==> src/rtl/rv32i_control_fsm_if.sv <==
// Bundle of opcode/handshake inputs and strobe/status outputs exchanged
// between the multi-cycle RV32I control unit and the rest of the datapath.
interface rv32i_control_fsm_if #(
  parameter int unsigned INSTRET_W = 32
);
  logic [6:0]           opcode;
  logic                 branch_taken;
  logic                 mem_ready;
  logic [2:0]           control_unit_state;
  logic                 ir_we;
  logic                 oldpc_we;
  logic                 pc_we;
  logic                 pc_lsb_clr;
  logic                 rf_we;
  logic [1:0]           wb_sel;
  logic                 mem_req;
  logic                 mem_we;
  logic                 mem_is_instr;
  logic                 illegal;
  logic                 bus_error;
  logic                 halted;
  logic [INSTRET_W-1:0] instret;

  modport master (
    input  opcode, branch_taken, mem_ready,
    output control_unit_state, ir_we, oldpc_we, pc_we, pc_lsb_clr, rf_we,
           wb_sel, mem_req, mem_we, mem_is_instr, illegal, bus_error,
           halted, instret
  );

  modport slave (
    output opcode, branch_taken, mem_ready,
    input  control_unit_state, ir_we, oldpc_we, pc_we, pc_lsb_clr, rf_we,
           wb_sel, mem_req, mem_we, mem_is_instr, illegal, bus_error,
           halted, instret
  );
endinterface

==> src/rtl/rv32i_control_fsm.sv <==
// Multi-cycle RV32I control unit: sequences fetch, decode, execute, memory
// and writeback, raises datapath strobes, counts retired instructions and
// halts on illegal opcodes or memory accesses that never complete.
module rv32i_control_fsm #(
  parameter int unsigned MEM_TIMEOUT = 16,
  parameter int unsigned INSTRET_W   = 32
) (
  input logic                 clk,
  input logic                 rst,
  rv32i_control_fsm_if.master bus
);

  typedef enum logic [2:0] {
    FETCH_S1     = 3'd0,
    DECODE_S2    = 3'd1,
    EXECUTE_S3   = 3'd2,
    MEMORY_S4    = 3'd3,
    WRITEBACK_S5 = 3'd4,
    TRAP_S6      = 3'd5
  } state_t;

  localparam logic [6:0] OP_R      = 7'b0110011;
  localparam logic [6:0] OP_I      = 7'b0010011;
  localparam logic [6:0] OP_LOAD   = 7'b0000011;
  localparam logic [6:0] OP_STORE  = 7'b0100011;
  localparam logic [6:0] OP_BRANCH = 7'b1100011;
  localparam logic [6:0] OP_JAL    = 7'b1101111;
  localparam logic [6:0] OP_JALR   = 7'b1100111;
  localparam logic [6:0] OP_LUI    = 7'b0110111;
  localparam logic [6:0] OP_AUIPC  = 7'b0010111;

  localparam int unsigned WAIT_W = (MEM_TIMEOUT > 1) ? $clog2(MEM_TIMEOUT + 1) : 1;

  state_t               state, state_next;
  logic [WAIT_W-1:0]    wait_cnt;
  logic [31:0]          wait_ext;
  logic                 wait_limit;
  logic                 retire;
  logic                 illegal_set;
  logic                 bus_err_set;
  logic                 illegal_q;
  logic                 bus_error_q;
  logic [INSTRET_W-1:0] instret_q;

  logic                 ir_we, oldpc_we, pc_we, pc_lsb_clr, rf_we;
  logic [1:0]           wb_sel;
  logic                 mem_req, mem_we, mem_is_instr;

  // A stalled access times out when this cycle would be the MEM_TIMEOUT-th
  // consecutive wait; a zero limit disables the check entirely.
  assign wait_ext   = 32'(wait_cnt);
  assign wait_limit = (MEM_TIMEOUT != 0) && ((wait_ext + 32'd1) == MEM_TIMEOUT);

  // Next state and strobes; reset forces every strobe low and steers to fetch.
  always_comb begin
    state_next   = state;
    ir_we        = 1'b0;
    oldpc_we     = 1'b0;
    pc_we        = 1'b0;
    pc_lsb_clr   = 1'b0;
    rf_we        = 1'b0;
    wb_sel       = 2'd0;
    mem_req      = 1'b0;
    mem_we       = 1'b0;
    mem_is_instr = 1'b0;
    retire       = 1'b0;
    illegal_set  = 1'b0;
    bus_err_set  = 1'b0;
    if (rst) begin
      state_next = FETCH_S1;
    end else begin
      case (state)
        FETCH_S1: begin
          mem_req      = 1'b1;
          mem_is_instr = 1'b1;
          if (bus.mem_ready) begin
            ir_we      = 1'b1;
            oldpc_we   = 1'b1;
            pc_we      = 1'b1;
            state_next = DECODE_S2;
          end else if (wait_limit) begin
            bus_err_set = 1'b1;
            state_next  = TRAP_S6;
          end
        end
        DECODE_S2: begin
          case (bus.opcode)
            OP_R, OP_I, OP_LOAD, OP_STORE, OP_BRANCH,
            OP_JAL, OP_JALR, OP_LUI, OP_AUIPC: state_next = EXECUTE_S3;
            default: begin
              illegal_set = 1'b1;
              state_next  = TRAP_S6;
            end
          endcase
        end
        EXECUTE_S3: begin
          case (bus.opcode)
            OP_R, OP_I, OP_LUI, OP_AUIPC: state_next = WRITEBACK_S5;
            OP_LOAD, OP_STORE:            state_next = MEMORY_S4;
            OP_BRANCH: begin
              pc_we      = bus.branch_taken;
              retire     = 1'b1;
              state_next = FETCH_S1;
            end
            OP_JAL, OP_JALR: begin
              rf_we      = 1'b1;
              wb_sel     = 2'd2;
              pc_we      = 1'b1;
              pc_lsb_clr = (bus.opcode == OP_JALR);
              retire     = 1'b1;
              state_next = FETCH_S1;
            end
            default: begin
              illegal_set = 1'b1;
              state_next  = TRAP_S6;
            end
          endcase
        end
        MEMORY_S4: begin
          mem_req = 1'b1;
          mem_we  = (bus.opcode == OP_STORE);
          if (bus.mem_ready) begin
            if (bus.opcode == OP_STORE) begin
              retire     = 1'b1;
              state_next = FETCH_S1;
            end else begin
              state_next = WRITEBACK_S5;
            end
          end else if (wait_limit) begin
            bus_err_set = 1'b1;
            state_next  = TRAP_S6;
          end
        end
        WRITEBACK_S5: begin
          rf_we      = 1'b1;
          wb_sel     = (bus.opcode == OP_LOAD) ? 2'd1 : 2'd0;
          retire     = 1'b1;
          state_next = FETCH_S1;
        end
        TRAP_S6: state_next = TRAP_S6;
        default: state_next = FETCH_S1;
      endcase
    end
  end

  // State register, sticky error flags and retired-instruction counter.
  always_ff @(posedge clk) begin
    if (rst) begin
      state       <= FETCH_S1;
      illegal_q   <= 1'b0;
      bus_error_q <= 1'b0;
      instret_q   <= '0;
    end else begin
      state <= state_next;
      if (illegal_set) illegal_q <= 1'b1;
      if (bus_err_set) bus_error_q <= 1'b1;
      if (retire) instret_q <= instret_q + {{(INSTRET_W-1){1'b0}}, 1'b1};
    end
  end

  // Counts consecutive stalled cycles of one access; any progress or state
  // change starts the count over.
  always_ff @(posedge clk) begin
    if (rst) begin
      wait_cnt <= '0;
    end else if ((state_next != state) || bus.mem_ready || !mem_req) begin
      wait_cnt <= '0;
    end else begin
      wait_cnt <= wait_cnt + {{(WAIT_W-1){1'b0}}, 1'b1};
    end
  end

  assign bus.control_unit_state = state;
  assign bus.ir_we              = ir_we;
  assign bus.oldpc_we           = oldpc_we;
  assign bus.pc_we              = pc_we;
  assign bus.pc_lsb_clr         = pc_lsb_clr;
  assign bus.rf_we              = rf_we;
  assign bus.wb_sel             = wb_sel;
  assign bus.mem_req            = mem_req;
  assign bus.mem_we             = mem_we;
  assign bus.mem_is_instr       = mem_is_instr;
  assign bus.illegal            = illegal_q;
  assign bus.bus_error          = bus_error_q;
  assign bus.halted             = (state == TRAP_S6);
  assign bus.instret            = instret_q;

endmodule

==> src/flat_wrapper.sv <==
// flat-port wrapper written by rule: the top's interface ports become plain ports
module rv32i_control_fsm_flat 
#(
  parameter int unsigned MEM_TIMEOUT = 16,
  parameter int unsigned INSTRET_W   = 32
)
  (clk, rst, bus_opcode, bus_branch_taken, bus_mem_ready, bus_control_unit_state, bus_ir_we, bus_oldpc_we, bus_pc_we, bus_pc_lsb_clr, bus_rf_we, bus_wb_sel, bus_mem_req, bus_mem_we, bus_mem_is_instr, bus_illegal, bus_bus_error, bus_halted, bus_instret);
  rv32i_control_fsm_if #(.INSTRET_W(INSTRET_W)) bus_i ();
  input logic clk;
  input logic rst;
  input wire logic [$bits(bus_i.opcode)-1:0] bus_opcode;
  input wire logic [$bits(bus_i.branch_taken)-1:0] bus_branch_taken;
  input wire logic [$bits(bus_i.mem_ready)-1:0] bus_mem_ready;
  output wire logic [$bits(bus_i.control_unit_state)-1:0] bus_control_unit_state;
  output wire logic [$bits(bus_i.ir_we)-1:0] bus_ir_we;
  output wire logic [$bits(bus_i.oldpc_we)-1:0] bus_oldpc_we;
  output wire logic [$bits(bus_i.pc_we)-1:0] bus_pc_we;
  output wire logic [$bits(bus_i.pc_lsb_clr)-1:0] bus_pc_lsb_clr;
  output wire logic [$bits(bus_i.rf_we)-1:0] bus_rf_we;
  output wire logic [$bits(bus_i.wb_sel)-1:0] bus_wb_sel;
  output wire logic [$bits(bus_i.mem_req)-1:0] bus_mem_req;
  output wire logic [$bits(bus_i.mem_we)-1:0] bus_mem_we;
  output wire logic [$bits(bus_i.mem_is_instr)-1:0] bus_mem_is_instr;
  output wire logic [$bits(bus_i.illegal)-1:0] bus_illegal;
  output wire logic [$bits(bus_i.bus_error)-1:0] bus_bus_error;
  output wire logic [$bits(bus_i.halted)-1:0] bus_halted;
  output wire logic [$bits(bus_i.instret)-1:0] bus_instret;
  assign bus_i.opcode = bus_opcode;
  assign bus_i.branch_taken = bus_branch_taken;
  assign bus_i.mem_ready = bus_mem_ready;
  assign bus_control_unit_state = bus_i.control_unit_state;
  assign bus_ir_we = bus_i.ir_we;
  assign bus_oldpc_we = bus_i.oldpc_we;
  assign bus_pc_we = bus_i.pc_we;
  assign bus_pc_lsb_clr = bus_i.pc_lsb_clr;
  assign bus_rf_we = bus_i.rf_we;
  assign bus_wb_sel = bus_i.wb_sel;
  assign bus_mem_req = bus_i.mem_req;
  assign bus_mem_we = bus_i.mem_we;
  assign bus_mem_is_instr = bus_i.mem_is_instr;
  assign bus_illegal = bus_i.illegal;
  assign bus_bus_error = bus_i.bus_error;
  assign bus_halted = bus_i.halted;
  assign bus_instret = bus_i.instret;
  rv32i_control_fsm #(.MEM_TIMEOUT(MEM_TIMEOUT), .INSTRET_W(INSTRET_W)) u_core (.clk(clk), .rst(rst), .bus(bus_i));
endmodule
==> config.mk <==
export PLATFORM = ihp-sg13g2
export DESIGN_NAME = rv32i_control_fsm_flat
export DESIGN_NICKNAME = d
export VERILOG_FILES = /design/src/rtl/rv32i_control_fsm_if.sv /design/src/rtl/rv32i_control_fsm.sv /design/src/flat_wrapper.sv
export SDC_FILE = /design/constraint.sdc
export NUM_CORES = 1
export LEC_CHECK = 0
export ABC_AREA = 1
export BUFFER_PORTS_ARGS = -buffer_cell sg13g2_buf_2
export CORE_MARGIN = 22
export CORE_UTILIZATION = 49
export DETAILED_ROUTE_END_ITERATION = 6
export MAX_ROUTING_LAYER = Metal4
export PLACE_DENSITY = 0.78
export SYNTH_ARGS = -nofsm -noshare
export SYNTH_HDL_FRONTEND = slang
export SYNTH_SLANG_ARGS = --single-unit
==> constraint.sdc <==
create_clock -name clk -period 1.4 [get_ports clk]
set_input_delay 0 -clock clk [delete_from_list [all_inputs] [get_ports clk]]
set_output_delay 0 -clock clk [all_outputs]
set_load 0.03 [all_outputs]
==> ihp-sg13g2_excerpts/config.mk <==
# Excerpt of ihp-sg13g2/config.mk
# A value set with ?= is a default, which the design's own settings replace.
export DONT_USE_CELLS += \
sg13g2_lgcp_1 \
sg13g2_sighold \
sg13g2_slgcp_1 \
sg13g2_dfrbp_2
export IO_PLACER_V ?= Metal2
export IO_PLACER_H ?= Metal3
export MIN_ROUTING_LAYER    ?= Metal2
export MAX_ROUTING_LAYER    ?= Metal5
==> ihp-sg13g2_excerpts/tech.lef <==
# Excerpt of ihp-sg13g2/lef/sg13g2_tech.lef
LAYER Metal1
  TYPE ROUTING ;
  DIRECTION HORIZONTAL ;
  PITCH 0.42 ;
  WIDTH 0.16 ;
END Metal1
LAYER Metal2
  TYPE ROUTING ;
  DIRECTION VERTICAL ;
  PITCH 0.48 ;
  WIDTH 0.20 ;
END Metal2
LAYER Metal3
  TYPE ROUTING ;
  DIRECTION HORIZONTAL ;
  PITCH 0.42 ;
  WIDTH 0.20 ;
END Metal3
LAYER Metal4
  TYPE ROUTING ;
  DIRECTION VERTICAL ;
  PITCH 0.48 ;
  WIDTH 0.20 ;
END Metal4
LAYER Metal5
  TYPE ROUTING ;
  DIRECTION HORIZONTAL ;
  PITCH 0.42 ;
  WIDTH 0.20 ;
END Metal5
# Excerpt of ihp-sg13g2/lef/sg13g2_stdcell.lef
SITE CoreSite
  CLASS CORE ;
  SIZE 0.48 BY 3.78 ;
END CoreSite
==> ihp-sg13g2_excerpts/setRC.tcl <==
# Excerpt of ihp-sg13g2/setRC.tcl
# kohm/um and pF/um, for estimates until the routed wires are extracted.
set_layer_rc -layer Metal2 -resistance 2.53519E-03 -capacitance 1.69121E-04
set_layer_rc -layer Metal3 -resistance 1.54329E-03 -capacitance 1.82832E-04
set_layer_rc -layer Metal4 -resistance 6.31424E-04 -capacitance 1.66454E-04
set_layer_rc -layer Metal5 -resistance 6.84051E-04 -capacitance 8.57431E-05
set_wire_rc -signal -resistance 2.07259E-03 -capacitance 1.73072E-04
set_wire_rc -clock -resistance 2.48603E-03 -capacitance 1.44812E-04
==> ihp-sg13g2_excerpts/cells.lib <==
/* Parts of the Liberty data used for synthesis and timing (excerpt, values as in the source). It
   holds, for a selection of cell families, the type with the most total area after synthesis of run
   1. It also covers part of the worst setup path after layout of run 1. Delay tables are given for
   some arcs of that path, cut to the rows and columns near its slews and loads. The other tables
   are samples, cut to their first index points. Everything else is left out. */
/* ihp-sg13g2/lib/sg13g2_stdcell_typ_1p20V_25C.lib */
library (sg13g2_stdcell_typ_1p20V_25C) {
  delay_model : table_lookup;
  capacitive_load_unit (1,pf);
  leakage_power_unit : "1pW";
  time_unit : "1ns";
  voltage_unit : "1V";
  nom_temperature : 25;
  nom_voltage : 1.2;
  operating_conditions (sg13g2_stdcell_typ_1p20V_25C) {
    process : 1;
    temperature : 25;
    voltage : 1.2;
  }
  power_lut_template (POWER_7x7ds1) {
    variable_1 : input_transition_time;
    variable_2 : total_output_net_capacitance;
  }
  lu_table_template (TIMING_DELAY_7x7ds1) {
    variable_1 : input_net_transition;
    variable_2 : total_output_net_capacitance;
  }
  power_lut_template (passive_POWER_7x1ds1) {
    variable_1 : input_transition_time;
  }
  cell (sg13g2_buf_1) {
    area : 7.2576;
    pin (X) {
      direction : "output";
      function : "A";
      timing () {
        related_pin : "A";
        timing_sense : positive_unate;
        timing_type : combinational;
        cell_fall (TIMING_DELAY_7x7ds1) {
          index_1 ("0.0186, 0.0966, 0.174");
          index_2 ("0.001, 0.0234");
          values ( \
            "0.0526983, 0.107891", \
            "0.0854813, 0.142136", \
            "0.105421, 0.163464" \
          );
        }
      }
    }
    pin (A) {
      direction : "input";
      capacitance : 0.00226339;
      rise_capacitance : 0.00229273;
      fall_capacitance : 0.00223405;
    }
  }
  cell (sg13g2_dfrbpq_1) {
    area : 48.9888;
    cell_leakage_power : 510.516;
    pin (Q) {
      direction : "output";
      function : "IQ";
    }
    pin (CLK) {
      direction : "input";
      capacitance : 0.00276968;
      rise_capacitance : 0.00296935;
      fall_capacitance : 0.00253673;
      internal_power () {
        rise_power (passive_POWER_7x1ds1) {
          index_1 ("0.0186, 0.0966");
          values ( \
            "0.0110468, 0.0106605" \
          );
        }
      }
    }
    pin (D) {
      direction : "input";
      capacitance : 0.00141962;
      rise_capacitance : 0.00140953;
      fall_capacitance : 0.00142972;
    }
    pin (RESET_B) {
      direction : "input";
      capacitance : 0.00508666;
      rise_capacitance : 0.00509659;
      fall_capacitance : 0.00507838;
    }
    ff (IQ,IQN) {
      clear : "RESET_B'";
      clocked_on : "CLK";
      next_state : "D";
    }
  }
  cell (sg13g2_inv_1) {
    area : 5.4432;
    cell_leakage_power : 63.0032;
    pin (Y) {
      direction : "output";
      function : "!(A)";
    }
    pin (A) {
      direction : "input";
      capacitance : 0.00286745;
      rise_capacitance : 0.0029192;
      fall_capacitance : 0.00281571;
    }
  }
  cell (sg13g2_inv_4) {
    area : 10.8864;
    pin (Y) {
      direction : "output";
      function : "!(A)";
      timing () {
        related_pin : "A";
        timing_sense : negative_unate;
        timing_type : combinational;
        cell_rise (TIMING_DELAY_7x7ds1) {
          index_1 ("0.0186, 0.0966");
          index_2 ("0.001, 0.0936");
          values ( \
            "0.01671, 0.0844096", \
            "0.031066, 0.126824" \
          );
        }
      }
    }
    pin (A) {
      direction : "input";
      capacitance : 0.0112211;
      rise_capacitance : 0.0114223;
      fall_capacitance : 0.0110198;
    }
  }
  cell (sg13g2_nand2_2) {
    area : 10.8864;
    pin (Y) {
      direction : "output";
      function : "!(A*B)";
      timing () {
        related_pin : "A";
        timing_sense : negative_unate;
        timing_type : combinational;
        cell_rise (TIMING_DELAY_7x7ds1) {
          index_1 ("0.0186, 0.0966, 0.174");
          index_2 ("0.001, 0.0468");
          values ( \
            "0.0204448, 0.0866931", \
            "0.0389719, 0.129352", \
            "0.0479238, 0.162963" \
          );
        }
      }
    }
    pin (A) {
      direction : "input";
      capacitance : 0.00559162;
      rise_capacitance : 0.00568422;
      fall_capacitance : 0.00549903;
    }
    pin (B) {
      direction : "input";
      capacitance : 0.00571313;
      rise_capacitance : 0.00595231;
      fall_capacitance : 0.00547395;
    }
  }
  cell (sg13g2_nor2_1) {
    area : 7.2576;
    cell_leakage_power : 82.9235;
    pin (Y) {
      direction : "output";
      function : "!(A+B)";
      internal_power () {
        related_pin : "B";
        rise_power (POWER_7x7ds1) {
          index_1 ("0.0186, 0.0966");
          index_2 ("0.001, 0.0234, 0.039");
          values ( \
            "0.00214703, 0.00254861, 0.00255102", \
            "0.00206685, 0.00230515, 0.00233929" \
          );
        }
      }
    }
    pin (A) {
      direction : "input";
      capacitance : 0.00304068;
      rise_capacitance : 0.00301218;
      fall_capacitance : 0.00306918;
    }
    pin (B) {
      direction : "input";
      capacitance : 0.00291906;
      rise_capacitance : 0.00299277;
      fall_capacitance : 0.00284534;
    }
  }
  cell (sg13g2_nor2_2) {
    area : 10.8864;
    pin (Y) {
      direction : "output";
      function : "!(A+B)";
      timing () {
        related_pin : "A";
        timing_sense : negative_unate;
        timing_type : combinational;
        cell_rise (TIMING_DELAY_7x7ds1) {
          index_1 ("0.0966, 0.174");
          index_2 ("0.001, 0.0234, 0.039");
          values ( \
            "0.0627281, 0.136898, 0.183051", \
            "0.0745904, 0.16073, 0.209575" \
          );
        }
      }
    }
    pin (A) {
      direction : "input";
      capacitance : 0.00580332;
      rise_capacitance : 0.0057576;
      fall_capacitance : 0.00584904;
    }
    pin (B) {
      direction : "input";
      capacitance : 0.00560432;
      rise_capacitance : 0.00575112;
      fall_capacitance : 0.00545751;
    }
  }
}
The excerpt's cells in the synthesized netlist of run 1

Cells by type:

| cell                          | number | total area (µm²) |
|---|---|---|
| dfrbpq_1                      | 42     | 2057.5 |
| nor2_1                        | 51     | 370.1 |
| inv_1                         | 50     | 272.2 |
| nor2_2                        | 4      | 43.5 |
| buf_1                         | 4      | 29.0 |
| nand2_2                       | 2      | 21.8 |
| inv_4                         | 1      | 10.9 |
| types not in the excerpt (17) | 134    | 1257.3 |
| all cells                     | 288    | 4062.4 |

Cell delays on the worst setup path of the routed design of run 1

Extracted parasitics: loads include the wires, and delays are computed at the effective capacitance, not at the whole load.

Path type: reg-to-reg
Launch clock arrival: 0.2208 ns

Arcs:

| cell     | timing arc | transitions  | input wire delay (ns) | input slew (ns) | output load (pF) | arc delay (ns) |
|---|---|---|---|---|---|---|
| dfrbpq_2 | CLK to Q   | rise to fall | 0.0000                | 0.0421          | 0.0313           | 0.2191 |
| inv_4    | A to Y     | fall to rise | 0.0005                | 0.0604          | 0.0143           | 0.0362 |
| nand3_1  | A to Y     | rise to fall | 0.0003                | 0.0286          | 0.0158           | 0.1380 |
| nor2_2   | A to Y     | fall to rise | 0.0002                | 0.1494          | 0.0082           | 0.0971 |
| nand3_1  | B to Y     | rise to fall | 0.0000                | 0.0627          | 0.0074           | 0.1082 |
| nand2_2  | A to Y     | fall to rise | 0.0001                | 0.0908          | 0.0158           | 0.0661 |
| nand3_1  | A to Y     | rise to fall | 0.0002                | 0.0529          | 0.0098           | 0.1107 |
| nor3_2   | C to Y     | fall to rise | 0.0001                | 0.1057          | 0.0088           | 0.1080 |
| nand3_1  | A to Y     | rise to fall | 0.0001                | 0.1005          | 0.0096           | 0.1275 |
| buf_1    | A to X     | fall to fall | 0.0002                | 0.1092          | 0.0154           | 0.1251 |
| nor2_2   | B to Y     | fall to rise | 0.0004                | 0.0576          | 0.0143           | 0.0856 |
| and2_1   | B to X     | rise to rise | 0.0001                | 0.0791          | 0.0112           | 0.1263 |
| nor2_2   | A to Y     | rise to fall | 0.0001                | 0.0575          | 0.0072           | 0.0460 |
| nor3_2   | B to Y     | fall to rise | 0.0001                | 0.0291          | 0.0027           | 0.0758 |

Arrival: 1.6929 ns
Data required time: 1.5033 ns
Setup slack: -0.1897 ns

==> flow_summary_export.csv, run 1 <==
group,metric,value,unit
setup_path,setup.worst_path.start,"u_core.bus.control_unit_state[2]$_SDFF_PP0_",
timing,timing.final.ws_setup,-0.190,ns
setup_path,endpoint_kind,"flip-flop",
outcome,violations_in_the_final_reports,"negative setup slack",
synth,synth_cells,288,
clock_tree,cts-buffers-inserted,9,
setup_path,regToRegStartpoint,"u_core.bus.control_unit_state[2]$_SDFF_PP0_",
drt,drt_drc_violations_left,0,
clock_tree,clkSlewWorstSetupHoldPaths,0.05,ns
drt,first_pass_iters,4,
setup_path,cp_capture_point,"u_core.bus.instret[18]$_SDFFE_PP0P_",
drt,routedWlPerCell,19.6,um
setup_path,critical_path_required,1.50,ns
clock_tree,cts_tree,"done",
placement,final_weighted_congestion_in_routability_driven_placement,0.626,
synth,seq_area_frac_synth,50.6,%
floorplanning,taps,0,
setup_path,cp_top_family,"simple AND/OR/NAND/NOR gates",
timing,hold_viol_final,0,
final_layout,final_layout_size_suffix_gt1_share,29.4,%
synth,synth.ff_latch_count,42,
final_layout,postLayoutCoreUtil,73.0,%
timing,finalMaxSlewViolations,0,
floorplanning,placeableCoreArea,7890,um2
setup_path,critical_path.n_buffers_inverters,2,
drt,routed_via_density,5.00,
pwr,leakagePower,166,nW
final_layout,mostFrequentLayoutCells,"sg13g2_buf_2 (66), sg13g2_buf_1 (63), sg13g2_inv_1 (48), sg13g2_nor2_1 (43), sg13g2_tiehi (42)",
floorplanning,die_width,135,um
synth,post_synth.cell_area_avg,14.1,um2
synth,syn-cell-area,4060,um2
pwr,total_power_per_unit_cell_area,420,nW/um2
setup_path,arrival,1.69,ns
setup_path,cpMaxStageDelayCell,"sg13g2_dfrbpq_2",
floorplanning,die_height,135,um
synth,post_synth_num_cell_types,24,
floorplanning,ioPinCount,59,
global_routing,antenna_violations_before_repair,0,
timing,achievable_freq,629,MHz
timing,setup_repair_after_global_routing_missed_its_margin,"true",
setup_path,critPathMostFrequentCell,"sg13g2_nand3_1",
placement,place.port_buffers,58,
outcome,run_status,"finished, violations left",
drt,postRouteAntennaNets,0,
setup_path,setup.reg_to_reg.worst_slack,-0.19,ns
timing,slew-limit-headroom,91.2,%
global_routing,grt_use_total,9.43,%
drt,detail_route.wirelength,9.21,mm
timing,finalClockSkew,0.00589,ns
pwr,total_power,0.00242,W
final_layout,fillerInstances,368,
floorplanning,die_area,18200,um2
timing,worstMarginPinSlew,0.220,ns
synth,synth.largest_area_cell,"sg13g2_dfrbpq_1",
setup_path,setup.worst_path.start_class,"flip-flop",
synth,ys.warnings.count,1,
clock_tree,clk_root_buffer_cell,"sg13g2_buf_4",
clock_tree,cts.path.max_buffers,2,
setup_path,reg2reg_depth,13,
clock_tree,cts_htree_levels,3,
setup_path,cp_slowest_stage_delay,0.22,ns
synth,netlist.area_leader.share,50.6,%
floorplanning,rows,23,
global_routing,largest_net_degree_at_the_start_of_global_routing,9,
placement,place.detailed.hpwl,7.02,mm
timing,part_of_the_cycle_the_worst_path_needs,114,%
drt,via_count,2349,
global_routing,grt_remaining_overflow,0,
final_layout,area.growth.synth_to_final,41.7,%
synth,yosys-top-cells-area,"sg13g2_dfrbpq_1 (51%), sg13g2_nor2_1 (9.1%), sg13g2_inv_1 (6.7%), sg13g2_nor3_1 (6.7%), sg13g2_nand2_1 (6.1%)",
setup_path,cp_cell_sequence,"inv_4 > nand3_1 > nor2_2 > nand3_1 > nand2_2 > nand3_1 > nor3_2 > nand3_1 > buf_1 > nor2_2 > and2_1 > nor2_2 > nor3_2",
final_layout,num_antenna_cells,0,
clock_tree,source_to_sink_clock_delay_at_the_later_pin_of_the_worst_skew_pair,0.23,ns
clock_tree,cts.hold.buffers_added,0,
setup_path,critical_path_peak_fanout,4,
timing,final.min_clock_period,1.59,ns
setup_path,worstSetupPathType,"reg -> reg",
job,drv_cap,0,
timing,finalSetupViolCount,20,
pwr,vdd_ir_drop_max,4870,uV
clock_tree,num_clock_sinks,42,
global_routing,grt_pass1_vias,2298,
drt,drt_iter0_drc,131,
setup_path,rr_endpoint,"u_core.bus.instret[18]$_SDFFE_PP0P_",
setup_path,critical_path_cell_count,13,
timing,fanout_violations,0,
min_path,holdCritPathClass,"in -> reg",
final_layout,layout_commonest_cell,"sg13g2_buf_2",
floorplanning,initial_core_util,51.5,%
global_routing,first_pass_grt_wire_length,13.6,mm
final_layout,final_nets,477,
==> worst reg2reg max path, delay by kind of cell (launching register included) <==
kind / cells / stage delay [ns]
flops: 1 / 0.22
simple gates: 11 / 1.12
buf+inv: 2 / 0.17
==> synth_stat cells <==
cell / number
sg13g2_nor2_1: 51
sg13g2_inv_1: 50
sg13g2_dfrbpq_1: 42
sg13g2_nand2_1: 34
sg13g2_nor3_1: 30
sg13g2_nand3_1: 15
sg13g2_a21oi_1: 13
sg13g2_nor3_2: 6
sg13g2_nand2b_1: 5
sg13g2_nand4_1: 5
sg13g2_nor2b_1: 5
sg13g2_nor4_1: 5
sg13g2_and2_1: 4
sg13g2_buf_1: 4
sg13g2_nor2_2: 4
sg13g2_o21ai_1: 4
sg13g2_a221oi_1: 2
sg13g2_buf_8: 2
sg13g2_nand2_2: 2
sg13g2_a22oi_1: 1
sg13g2_inv_2: 1
sg13g2_inv_4: 1
sg13g2_nor2b_2: 1
sg13g2_tiehi: 1
==> kinds of logic (layout without fill, tap and decap cells) <==
family | after synthesis | count (layout) | share of synthesized area (%)
other cells | 1 | 42 | 0.179
buf+inv | 58 | 199 | 9.02
flops | 42 | 42 | 50.6
compound gates | 20 | 20 | 4.78
simple gates | 167 | 167 | 35.4
==> state kept, by name, indices dropped and copies added, names as in the netlist <==
register,cells
u_core.bus.bus_error,1
u_core.bus.illegal,1
u_core.wait_cnt,5
u_core.bus.instret,32
u_core.bus.control_unit_state,3
==> what timing repair did <==
item / 4_1_cts / 5_1_grt
setup endpoints to repair: 14 / 31
gates resized for setup: 15 / 37
pin swaps: 11 / 22
setup buffers: 19 / 21
==> report_power, final <==
part	switching, W	internal [W]
Combinational	0.000151	0.0000841
Sequential	0.0000126	0.00165
Clock	0.000271	0.000249
==> area by class of cell <==
class,instances,area (um2),share of cell area (%)
Sequential cell,42,2060,35.9
Multi-Input combinational cell,187,1800,31.3
Timing Repair Buffer,132,1120,19.4
Tie cell,42,305,5.29
Inverter,52,305,5.29
Clock buffer,9,131,2.27
Clock inverter,6,32.7,0.567
==> per-stage QoR <==
step,cells,TNS (ns),hold slack (ns),instance area [um2],setup slack [ns]
6_report,470,-1.67,0.0877,5760,-0.190
5_1_grt,470,-3.73,0.0974,5760,-0.280
4_1_cts,457,-0.302,0.0844,5500,-0.0748
3_5_place_dp,424,-0.546,0.219,5150,-0.121
3_3_place_gp,424,0,0.216,5150,0.0136
2_1_floorplan,329,-0.629,0.0799,4390,-0.130
==> routing by layer <==
layer | vias up | wire length [um] | track usage, %
Metal4 | 0 | 241 | 0
Metal1 | 1265 | - | -
Metal5 | - | 0 | -
Metal2 | 1024 | 5390 | 18.9
Metal3 | 60 | 3580 | 9.38
==> worst min path at each step <==
stage	start	to	slack [ns]	cells after the start
4_1_cts	bus_mem_ready	u_core.bus.control_unit_state[1]$_SDFF_PP0_	0.08	4
2_1_floorplan	bus_opcode[3]	bus_pc_lsb_clr	0.08	1
3_3_place_gp	bus_opcode[5]	bus_wb_sel[0]	0.22	3
6_report	bus_mem_ready	u_core.bus.control_unit_state[1]$_SDFF_PP0_	0.09	4
5_1_grt	bus_mem_ready	u_core.bus.control_unit_state[1]$_SDFF_PP0_	0.1	4
3_5_place_dp	bus_opcode[3]	bus_pc_lsb_clr	0.22	3
Note: power is estimated with default switching activity, not from simulation.
==> run 2: changes to the inputs <==
--- a/config.mk
+++ b/config.mk
@@ -8,10 +8,11 @@
 export ABC_AREA = 1
 export BUFFER_PORTS_ARGS = -buffer_cell sg13g2_buf_2
 export CORE_MARGIN = 22
-export CORE_UTILIZATION = 49
+export CORE_UTILIZATION = 40
 export DETAILED_ROUTE_END_ITERATION = 6
+export GPL_TIMING_DRIVEN = 0
 export MAX_ROUTING_LAYER = Metal4
-export PLACE_DENSITY = 0.78
+export PLACE_DENSITY = 0.65
 export SYNTH_ARGS = -nofsm -noshare
 export SYNTH_HDL_FRONTEND = slang
 export SYNTH_SLANG_ARGS = --single-unit
==> run 2 against run 1 <==
- combinational power grew 4%
- cell count is 3.2% lower
- highest routed layer unchanged
- non-clock buffer count fell by 16
- flip-flop and latch count did not move
- the flow still finishes with violations (negative setup slack)
- sequential power is essentially flat
- largest power group unchanged
==> flow_summary_export.csv, run 2 (synthesized netlist as in run 1, its figures left out) <==
group,metric,value,unit
final_layout,fillerInstances,584,
setup_path,rr_endpoint,"u_core.bus.instret[17]$_SDFFE_PP0P_",
clock_tree,source_to_sink_clock_delay_at_the_later_pin_of_the_worst_skew_pair,0.23,ns
min_path,holdCritPathClass,"in -> reg",
drt,routed_via_density,4.95,
pwr,total_power_per_unit_cell_area,432,nW/um2
timing,setup_total_negative_slack,-2.63,ns
global_routing,grt_use_total,7.82,%
final_layout,num_antenna_cells,0,
timing,worstMarginPinSlew,0.271,ns
setup_path,regToRegStartpoint,"u_core.bus.control_unit_state[2]$_SDFF_PP0_",
setup_path,setup.reg_to_reg.worst_slack,-0.19,ns
placement,place.detailed.hpwl,6.45,mm
floorplanning,die_area,21000,um2
floorplanning,placeableCoreArea,9860,um2
floorplanning,die_height,145,um
timing,achievable_freq,629,MHz
placement,place.port_buffers,57,
final_layout,final_layout_size_suffix_gt1_share,29.9,%
final_layout,final_nets,461,
placement,final_weighted_congestion_in_routability_driven_placement,0.615,
floorplanning,ioPinCount,59,
min_path,min_to,"u_core.bus.instret[10]$_SDFFE_PP0P_",
setup_path,reg2reg_depth,14,
clock_tree,cts_tree,"done",
final_layout,area.growth.synth_to_final,39.3,%
setup_path,worstSetupPathType,"reg -> reg",
final_layout,max_reg_flops,32,
timing,timing.final.ws_setup,-0.190,ns
final_layout,mostFrequentLayoutCells,"sg13g2_buf_2 (68), sg13g2_inv_1 (51), sg13g2_nor2_1 (46), sg13g2_buf_1 (45), sg13g2_tiehi (42)",
setup_path,arrival,1.70,ns
drt,detail_route.wirelength,8.73,mm
clock_tree,cts.path.max_buffers,2,
setup_path,endpoint_kind,"flip-flop",
timing,part_of_the_cycle_the_worst_path_needs,114,%
setup_path,critical_path_peak_fanout,6,
global_routing,grt_remaining_overflow,0,
job,drv_cap,0,
timing,finalMaxSlewViolations,0,
min_path,hold_path_depth,3,
outcome,violations_in_the_final_reports,"negative setup slack",
drt,routedWlPerCell,19.2,um
drt,first_pass_iters,4,
global_routing,largest_net_degree_at_the_start_of_global_routing,9,
pwr,vdd_ir_drop_max,4480,uV
timing,final.min_clock_period,1.59,ns
drt,drt_iter0_drc,154,
timing,slew-limit-headroom,89.2,%
final_layout,layout_commonest_cell,"sg13g2_buf_2",
drt,drt_drc_violations_left,0,
timing,finalSetupViolCount,22,
clock_tree,num_clock_sinks,42,
timing,whs,0.0200,ns
clock_tree,clk_root_buffer_cell,"sg13g2_buf_4",
global_routing,grt_pass1_vias,2273,
clock_tree,cts_htree_levels,3,
floorplanning,initial_core_util,41.2,%
pwr,leakagePower,281,nW
timing,fanout_violations,0,
setup_path,critical_path_required,1.51,ns
floorplanning,rows,26,
global_routing,antenna_violations_before_repair,0,
drt,postRouteAntennaNets,0,
global_routing,first_pass_grt_wire_length,13.5,mm
outcome,run_status,"finished, violations left",
floorplanning,taps,0,
setup_path,setup.worst_path.start_class,"flip-flop",
timing,setup_repair_after_global_routing_missed_its_margin,"true",
drt,via_count,2253,
clock_tree,clkSlewWorstSetupHoldPaths,0.05,ns
setup_path,setup.worst_path.start,"u_core.bus.control_unit_state[2]$_SDFF_PP0_",
floorplanning,die_width,145,um
timing,hold_viol_final,0,
min_path,hold_path.startpoint,"rst",
clock_tree,cts-buffers-inserted,9,
pwr,total_power,0.00244,W
timing,finalClockSkew,0.00613,ns
-- run 2: timing repair --
action | in CTS | in global routing
hold buffers | 1 | 0
endpoints found under the hold margin | 2 | 0
gates resized for setup | 21 | 26
setup buffers | 31 | 22
setup endpoints to repair | 23 | 35
pin swaps | 16 | 24
-- run 2: through the flow --
stage	std cells	worst slack [ns]	area, um2	utilization, %
after floorplan	329	-0.130	4390	-
after global placement	386	-0.382	4910	49.8
after detailed placement	390	-0.409	4940	50.1
after CTS	438	-0.169	5420	55.0
after global routing	455	-0.279	5660	57.4
final	455	-0.190	5660	57.4
-- run 2: critical path, cell delays in order, from the launching register on --
cell and delay [ns]:
sg13g2_dfrbpq_2 0.22, sg13g2_buf_1 0.09, sg13g2_nor3_2 0.12, sg13g2_nand2_2 0.09, sg13g2_nor2_2 0.07, sg13g2_nor2b_1 0.05, sg13g2_nand2_2 0.06, sg13g2_nand3_1 0.12
sg13g2_nor3_2 0.11, sg13g2_nand3_1 0.15, sg13g2_buf_2 0.11, sg13g2_nor2_2 0.07, sg13g2_and2_1 0.12, sg13g2_buf_1 0.07, sg13g2_nor3_1 0.03
-- run 2: how the worst max path moves through the flow --
| stage | slack (ns) | cells past startpoint | end |
|---|---|---|---|
| 2_1_floorplan | -0.13 | 12 | u_core.bus.instret[22]$_SDFFE_PP0P_ |
| 3_3_place_gp | -0.38 | 11 | u_core.bus.instret[22]$_SDFFE_PP0P_ |
| 3_5_place_dp | -0.41 | 11 | u_core.bus.instret[21]$_SDFFE_PP0P_ |
| 4_1_cts | -0.17 | 13 | u_core.bus.instret[18]$_SDFFE_PP0P_ |
| 5_1_grt | -0.28 | 13 | u_core.bus.instret[19]$_SDFFE_PP0P_ |
| 6_report | -0.19 | 14 | u_core.bus.instret[17]$_SDFFE_PP0P_ |
-- run 2: routing by layer --
layer | wire (um) | global-route usage, %
Metal5 | 0 | -
Metal4 | 264 | 0.241
Metal3 | 3500 | 8.18
Metal2 | 4970 | 14.9
-- run 2: power by group --
part           switching [W]  internal [W]  total (W)
registers          0.0000155       0.00165    0.00167
clock network       0.000276      0.000257   0.000533
logic               0.000150     0.0000942   0.000245
total               0.000442       0.00200    0.00244
-- run 2: final cells by class --
| class | count | area, um2 | area share, % |
|---|---|---|---|
| Multi-Input combinational cell | 187 | 1790 | 31.7 |
| Buffer | 6 | 76.2 | 1.35 |
| Timing Repair Buffer | 110 | 947 | 16.7 |
| Clock buffer | 10 | 138 | 2.44 |
| Clock inverter | 6 | 32.7 | 0.577 |
| Inverter | 52 | 303 | 5.35 |
| Tie cell | 42 | 305 | 5.38 |
| Sequential cell | 42 | 2060 | 36.5 |
==> run 3: changes to the inputs <==
--- a/config.mk
+++ b/config.mk
@@ -8,11 +8,11 @@
 export ABC_AREA = 1
 export BUFFER_PORTS_ARGS = -buffer_cell sg13g2_buf_2
 export CORE_MARGIN = 22
-export CORE_UTILIZATION = 40
+export CORE_UTILIZATION = 45
 export DETAILED_ROUTE_END_ITERATION = 6
 export GPL_TIMING_DRIVEN = 0
 export MAX_ROUTING_LAYER = Metal4
-export PLACE_DENSITY = 0.65
+export PLACE_DENSITY = 0.72
 export SYNTH_ARGS = -nofsm -noshare
 export SYNTH_HDL_FRONTEND = slang
 export SYNTH_SLANG_ARGS = --single-unit
==> run 3 against run 2 <==
- the run still ends with negative setup slack unresolved
- clock power rose by 1%
- die area fell by 7.8%
- cell area barely moved
- critical path type unchanged
- largest cell class unchanged
- highest routed layer unchanged
==> flow_summary_export.csv, run 3 (synthesized netlist as in run 1, its figures left out) <==
group,metric,value,unit
outcome,run_status,"finished, violations left",
outcome,violations_in_the_final_reports,"negative setup slack",
final_layout,num_antenna_cells,0,
drt,routed_via_density,5.03,
setup_path,rr_endpoint,"u_core.bus.instret[22]$_SDFFE_PP0P_",
setup_path,setup.worst_path.start,"u_core.bus.control_unit_state[2]$_SDFF_PP0_",
final_layout,final_layout_size_suffix_gt1_share,28.8,%
final_layout,postLayoutCoreUtil,66.0,%
setup_path,reg2reg_depth,13,
timing,finalSetupViolCount,20,
pwr,total_power_per_unit_cell_area,431,nW/um2
clock_tree,cts_htree_levels,3,
timing,timing.final.ws_setup,-0.159,ns
pwr,vdd_ir_drop_max,6240,uV
timing,achievable_freq,642,MHz
final_layout,layout_commonest_cell,"sg13g2_buf_2",
global_routing,antenna_violations_before_repair,0,
timing,slew-limit-headroom,90.3,%
job,drv_cap,0,
timing,part_of_the_cycle_the_worst_path_needs,111,%
timing,finalMaxSlewViolations,0,
timing,setup_repair_after_global_routing_missed_its_margin,"true",
final_layout,final_nets,461,
placement,place_ws,-0.378,ns
clock_tree,source_to_sink_clock_delay_at_the_later_pin_of_the_worst_skew_pair,0.23,ns
drt,first_pass_iters,4,
global_routing,grt_remaining_overflow,0,
drt,routedWlPerCell,19.7,um
timing,hold_viol_final,0,
clock_tree,cts.path.max_buffers,2,
timing,final.min_clock_period,1.56,ns
floorplanning,die_height,139,um
placement,place_inst,390,
setup_path,setup.worst_path.start_class,"flip-flop",
drt,via_count,2287,
drt,postRouteAntennaNets,0,
placement,final_weighted_congestion_in_routability_driven_placement,0.625,
drt,detail_route.wirelength,8.94,mm
clock_tree,num_clock_sinks,42,
clock_tree,cts_tree,"done",
floorplanning,initial_core_util,47.4,%
final_layout,final_cells,455,
final_layout,mostFrequentLayoutCells,"sg13g2_buf_2 (66), sg13g2_inv_1 (50), sg13g2_buf_1 (46), sg13g2_nor2_1 (44), sg13g2_tiehi (42)",
timing,finalClockSkew,0.00547,ns
global_routing,first_pass_grt_wire_length,13.7,mm
floorplanning,ioPinCount,59,
setup_path,critical_path_peak_fanout,6,
setup_path,regToRegStartpoint,"u_core.bus.control_unit_state[2]$_SDFF_PP0_",
clock_tree,clkSlewWorstSetupHoldPaths,0.05,ns
floorplanning,die_area,19300,um2
setup_path,cp_capture_point,"u_core.bus.instret[22]$_SDFFE_PP0P_",
timing,worstMarginPinSlew,0.244,ns
floorplanning,taps,0,
min_path,holdCritPathClass,"in -> reg",
final_layout,max_reg_flops,32,
setup_path,arrival,1.68,ns
global_routing,grt_pass1_vias,2221,
timing,whs,0.0220,ns
setup_path,critical_path_required,1.52,ns
global_routing,grt_use_total,8.88,%
placement,place.detailed.hpwl,6.54,mm
setup_path,worstSetupPathType,"reg -> reg",
setup_path,endpoint_kind,"flip-flop",
clock_tree,cts-buffers-inserted,9,
drt,drt_iter0_drc,82,
timing,setup_total_negative_slack,-2.04,ns
floorplanning,placeableCoreArea,8580,um2
timing,fanout_violations,0,
floorplanning,die_width,139,um
floorplanning,rows,24,
setup_path,setup.reg_to_reg.worst_slack,-0.16,ns
pwr,leakagePower,210,nW
drt,drt_drc_violations_left,0,
clock_tree,clk_root_buffer_cell,"sg13g2_buf_4",
final_layout,area.growth.synth_to_final,39.3,%
placement,place.port_buffers,57,
global_routing,largest_net_degree_at_the_start_of_global_routing,9,
run 3: changes by cell type in the layout (fill, tap and decap cells not counted), moves of 4 or more:
cell	previous run	this run
sg13g2_nand2_1	22	28
sg13g2_nand2_2	14	8
sg13g2_a21oi_1	7	11
sg13g2_a21oi_2	6	2
sg13g2_nor3_1	26	22
sg13g2_nor3_2	10	14
run 3: worst min-delay path by stage:
| stage | cells after the start | slack (ns) | to | startpoint |
|---|---|---|---|---|
| final | 3 | 0.02 | u_core.bus.instret[9]$_SDFFE_PP0P_ | rst |
| after global routing | 3 | 0.01 | u_core.bus.instret[9]$_SDFFE_PP0P_ | rst |
| after CTS | 3 | 0.007 | u_core.bus.instret[9]$_SDFFE_PP0P_ | rst |
| after detailed placement | 3 | 0.21 | bus_wb_sel[0] | bus_opcode[5] |
| after global placement | 3 | 0.22 | bus_wb_sel[0] | bus_opcode[5] |
| after floorplan | 1 | 0.08 | bus_pc_lsb_clr | bus_opcode[3] |
run 3: worst max-delay path, stage by stage, from the launching register on:
cell and delay [ns]:
sg13g2_dfrbpq_2 0.22, sg13g2_inv_4 0.03, sg13g2_nand3_1 0.13, sg13g2_nor2_2 0.11, sg13g2_nand3_1 0.12, sg13g2_nand2_2 0.07
sg13g2_nand3_1 0.11, sg13g2_nor3_2 0.10, sg13g2_nand3_1 0.10, sg13g2_buf_1 0.10, sg13g2_nor3_2 0.14, sg13g2_nand3_1 0.11
sg13g2_nand2_1 0.05, sg13g2_nor2_2 0.03
run 3: metal layers:
layer / GRT usage [%] / routed length [um]
Metal5: - / 0
Metal4: 0.145 / 152
Metal2: 17.2 / 5140
Metal3: 9.21 / 3650
run 3: stage by stage:
step	power (W)	instance area, um2
after floorplan	0.00182	4390
after global placement	0.00189	4910
after detailed placement	0.00189	4940
after CTS	0.00244	5510
after global routing	0.00253	5660
final	0.00244	5660
run 3: what timing repair did:
| action | CTS | global route |
|---|---|---|
| hold buffers | 1 | 0 |
| pin swaps | 13 | 15 |
| gates cloned | 0 | 0 |
| setup endpoints to repair | 24 | 31 |
| hold endpoints to repair | 2 | 0 |
| setup buffers | 42 | 10 |
| resized for setup | 17 | 25 |
run 3: cell type report:
| cell class | instances | area (um2) |
|---|---|---|
| buffer | 6 | 76.2 |
| clock buffer | 10 | 138 |
| clock inverter | 6 | 32.7 |
| fill | 456 | 2920 |
| inverter | 52 | 301 |
| multi-input combinational | 187 | 1780 |
| sequential | 42 | 2060 |
| tie | 42 | 305 |
| timing repair buffer | 110 | 960 |
run 3: power by group:
part           internal [W]  switching [W]
registers           0.00165      0.0000163
clock network      0.000257       0.000282
logic             0.0000846       0.000148
total               0.00199       0.000446
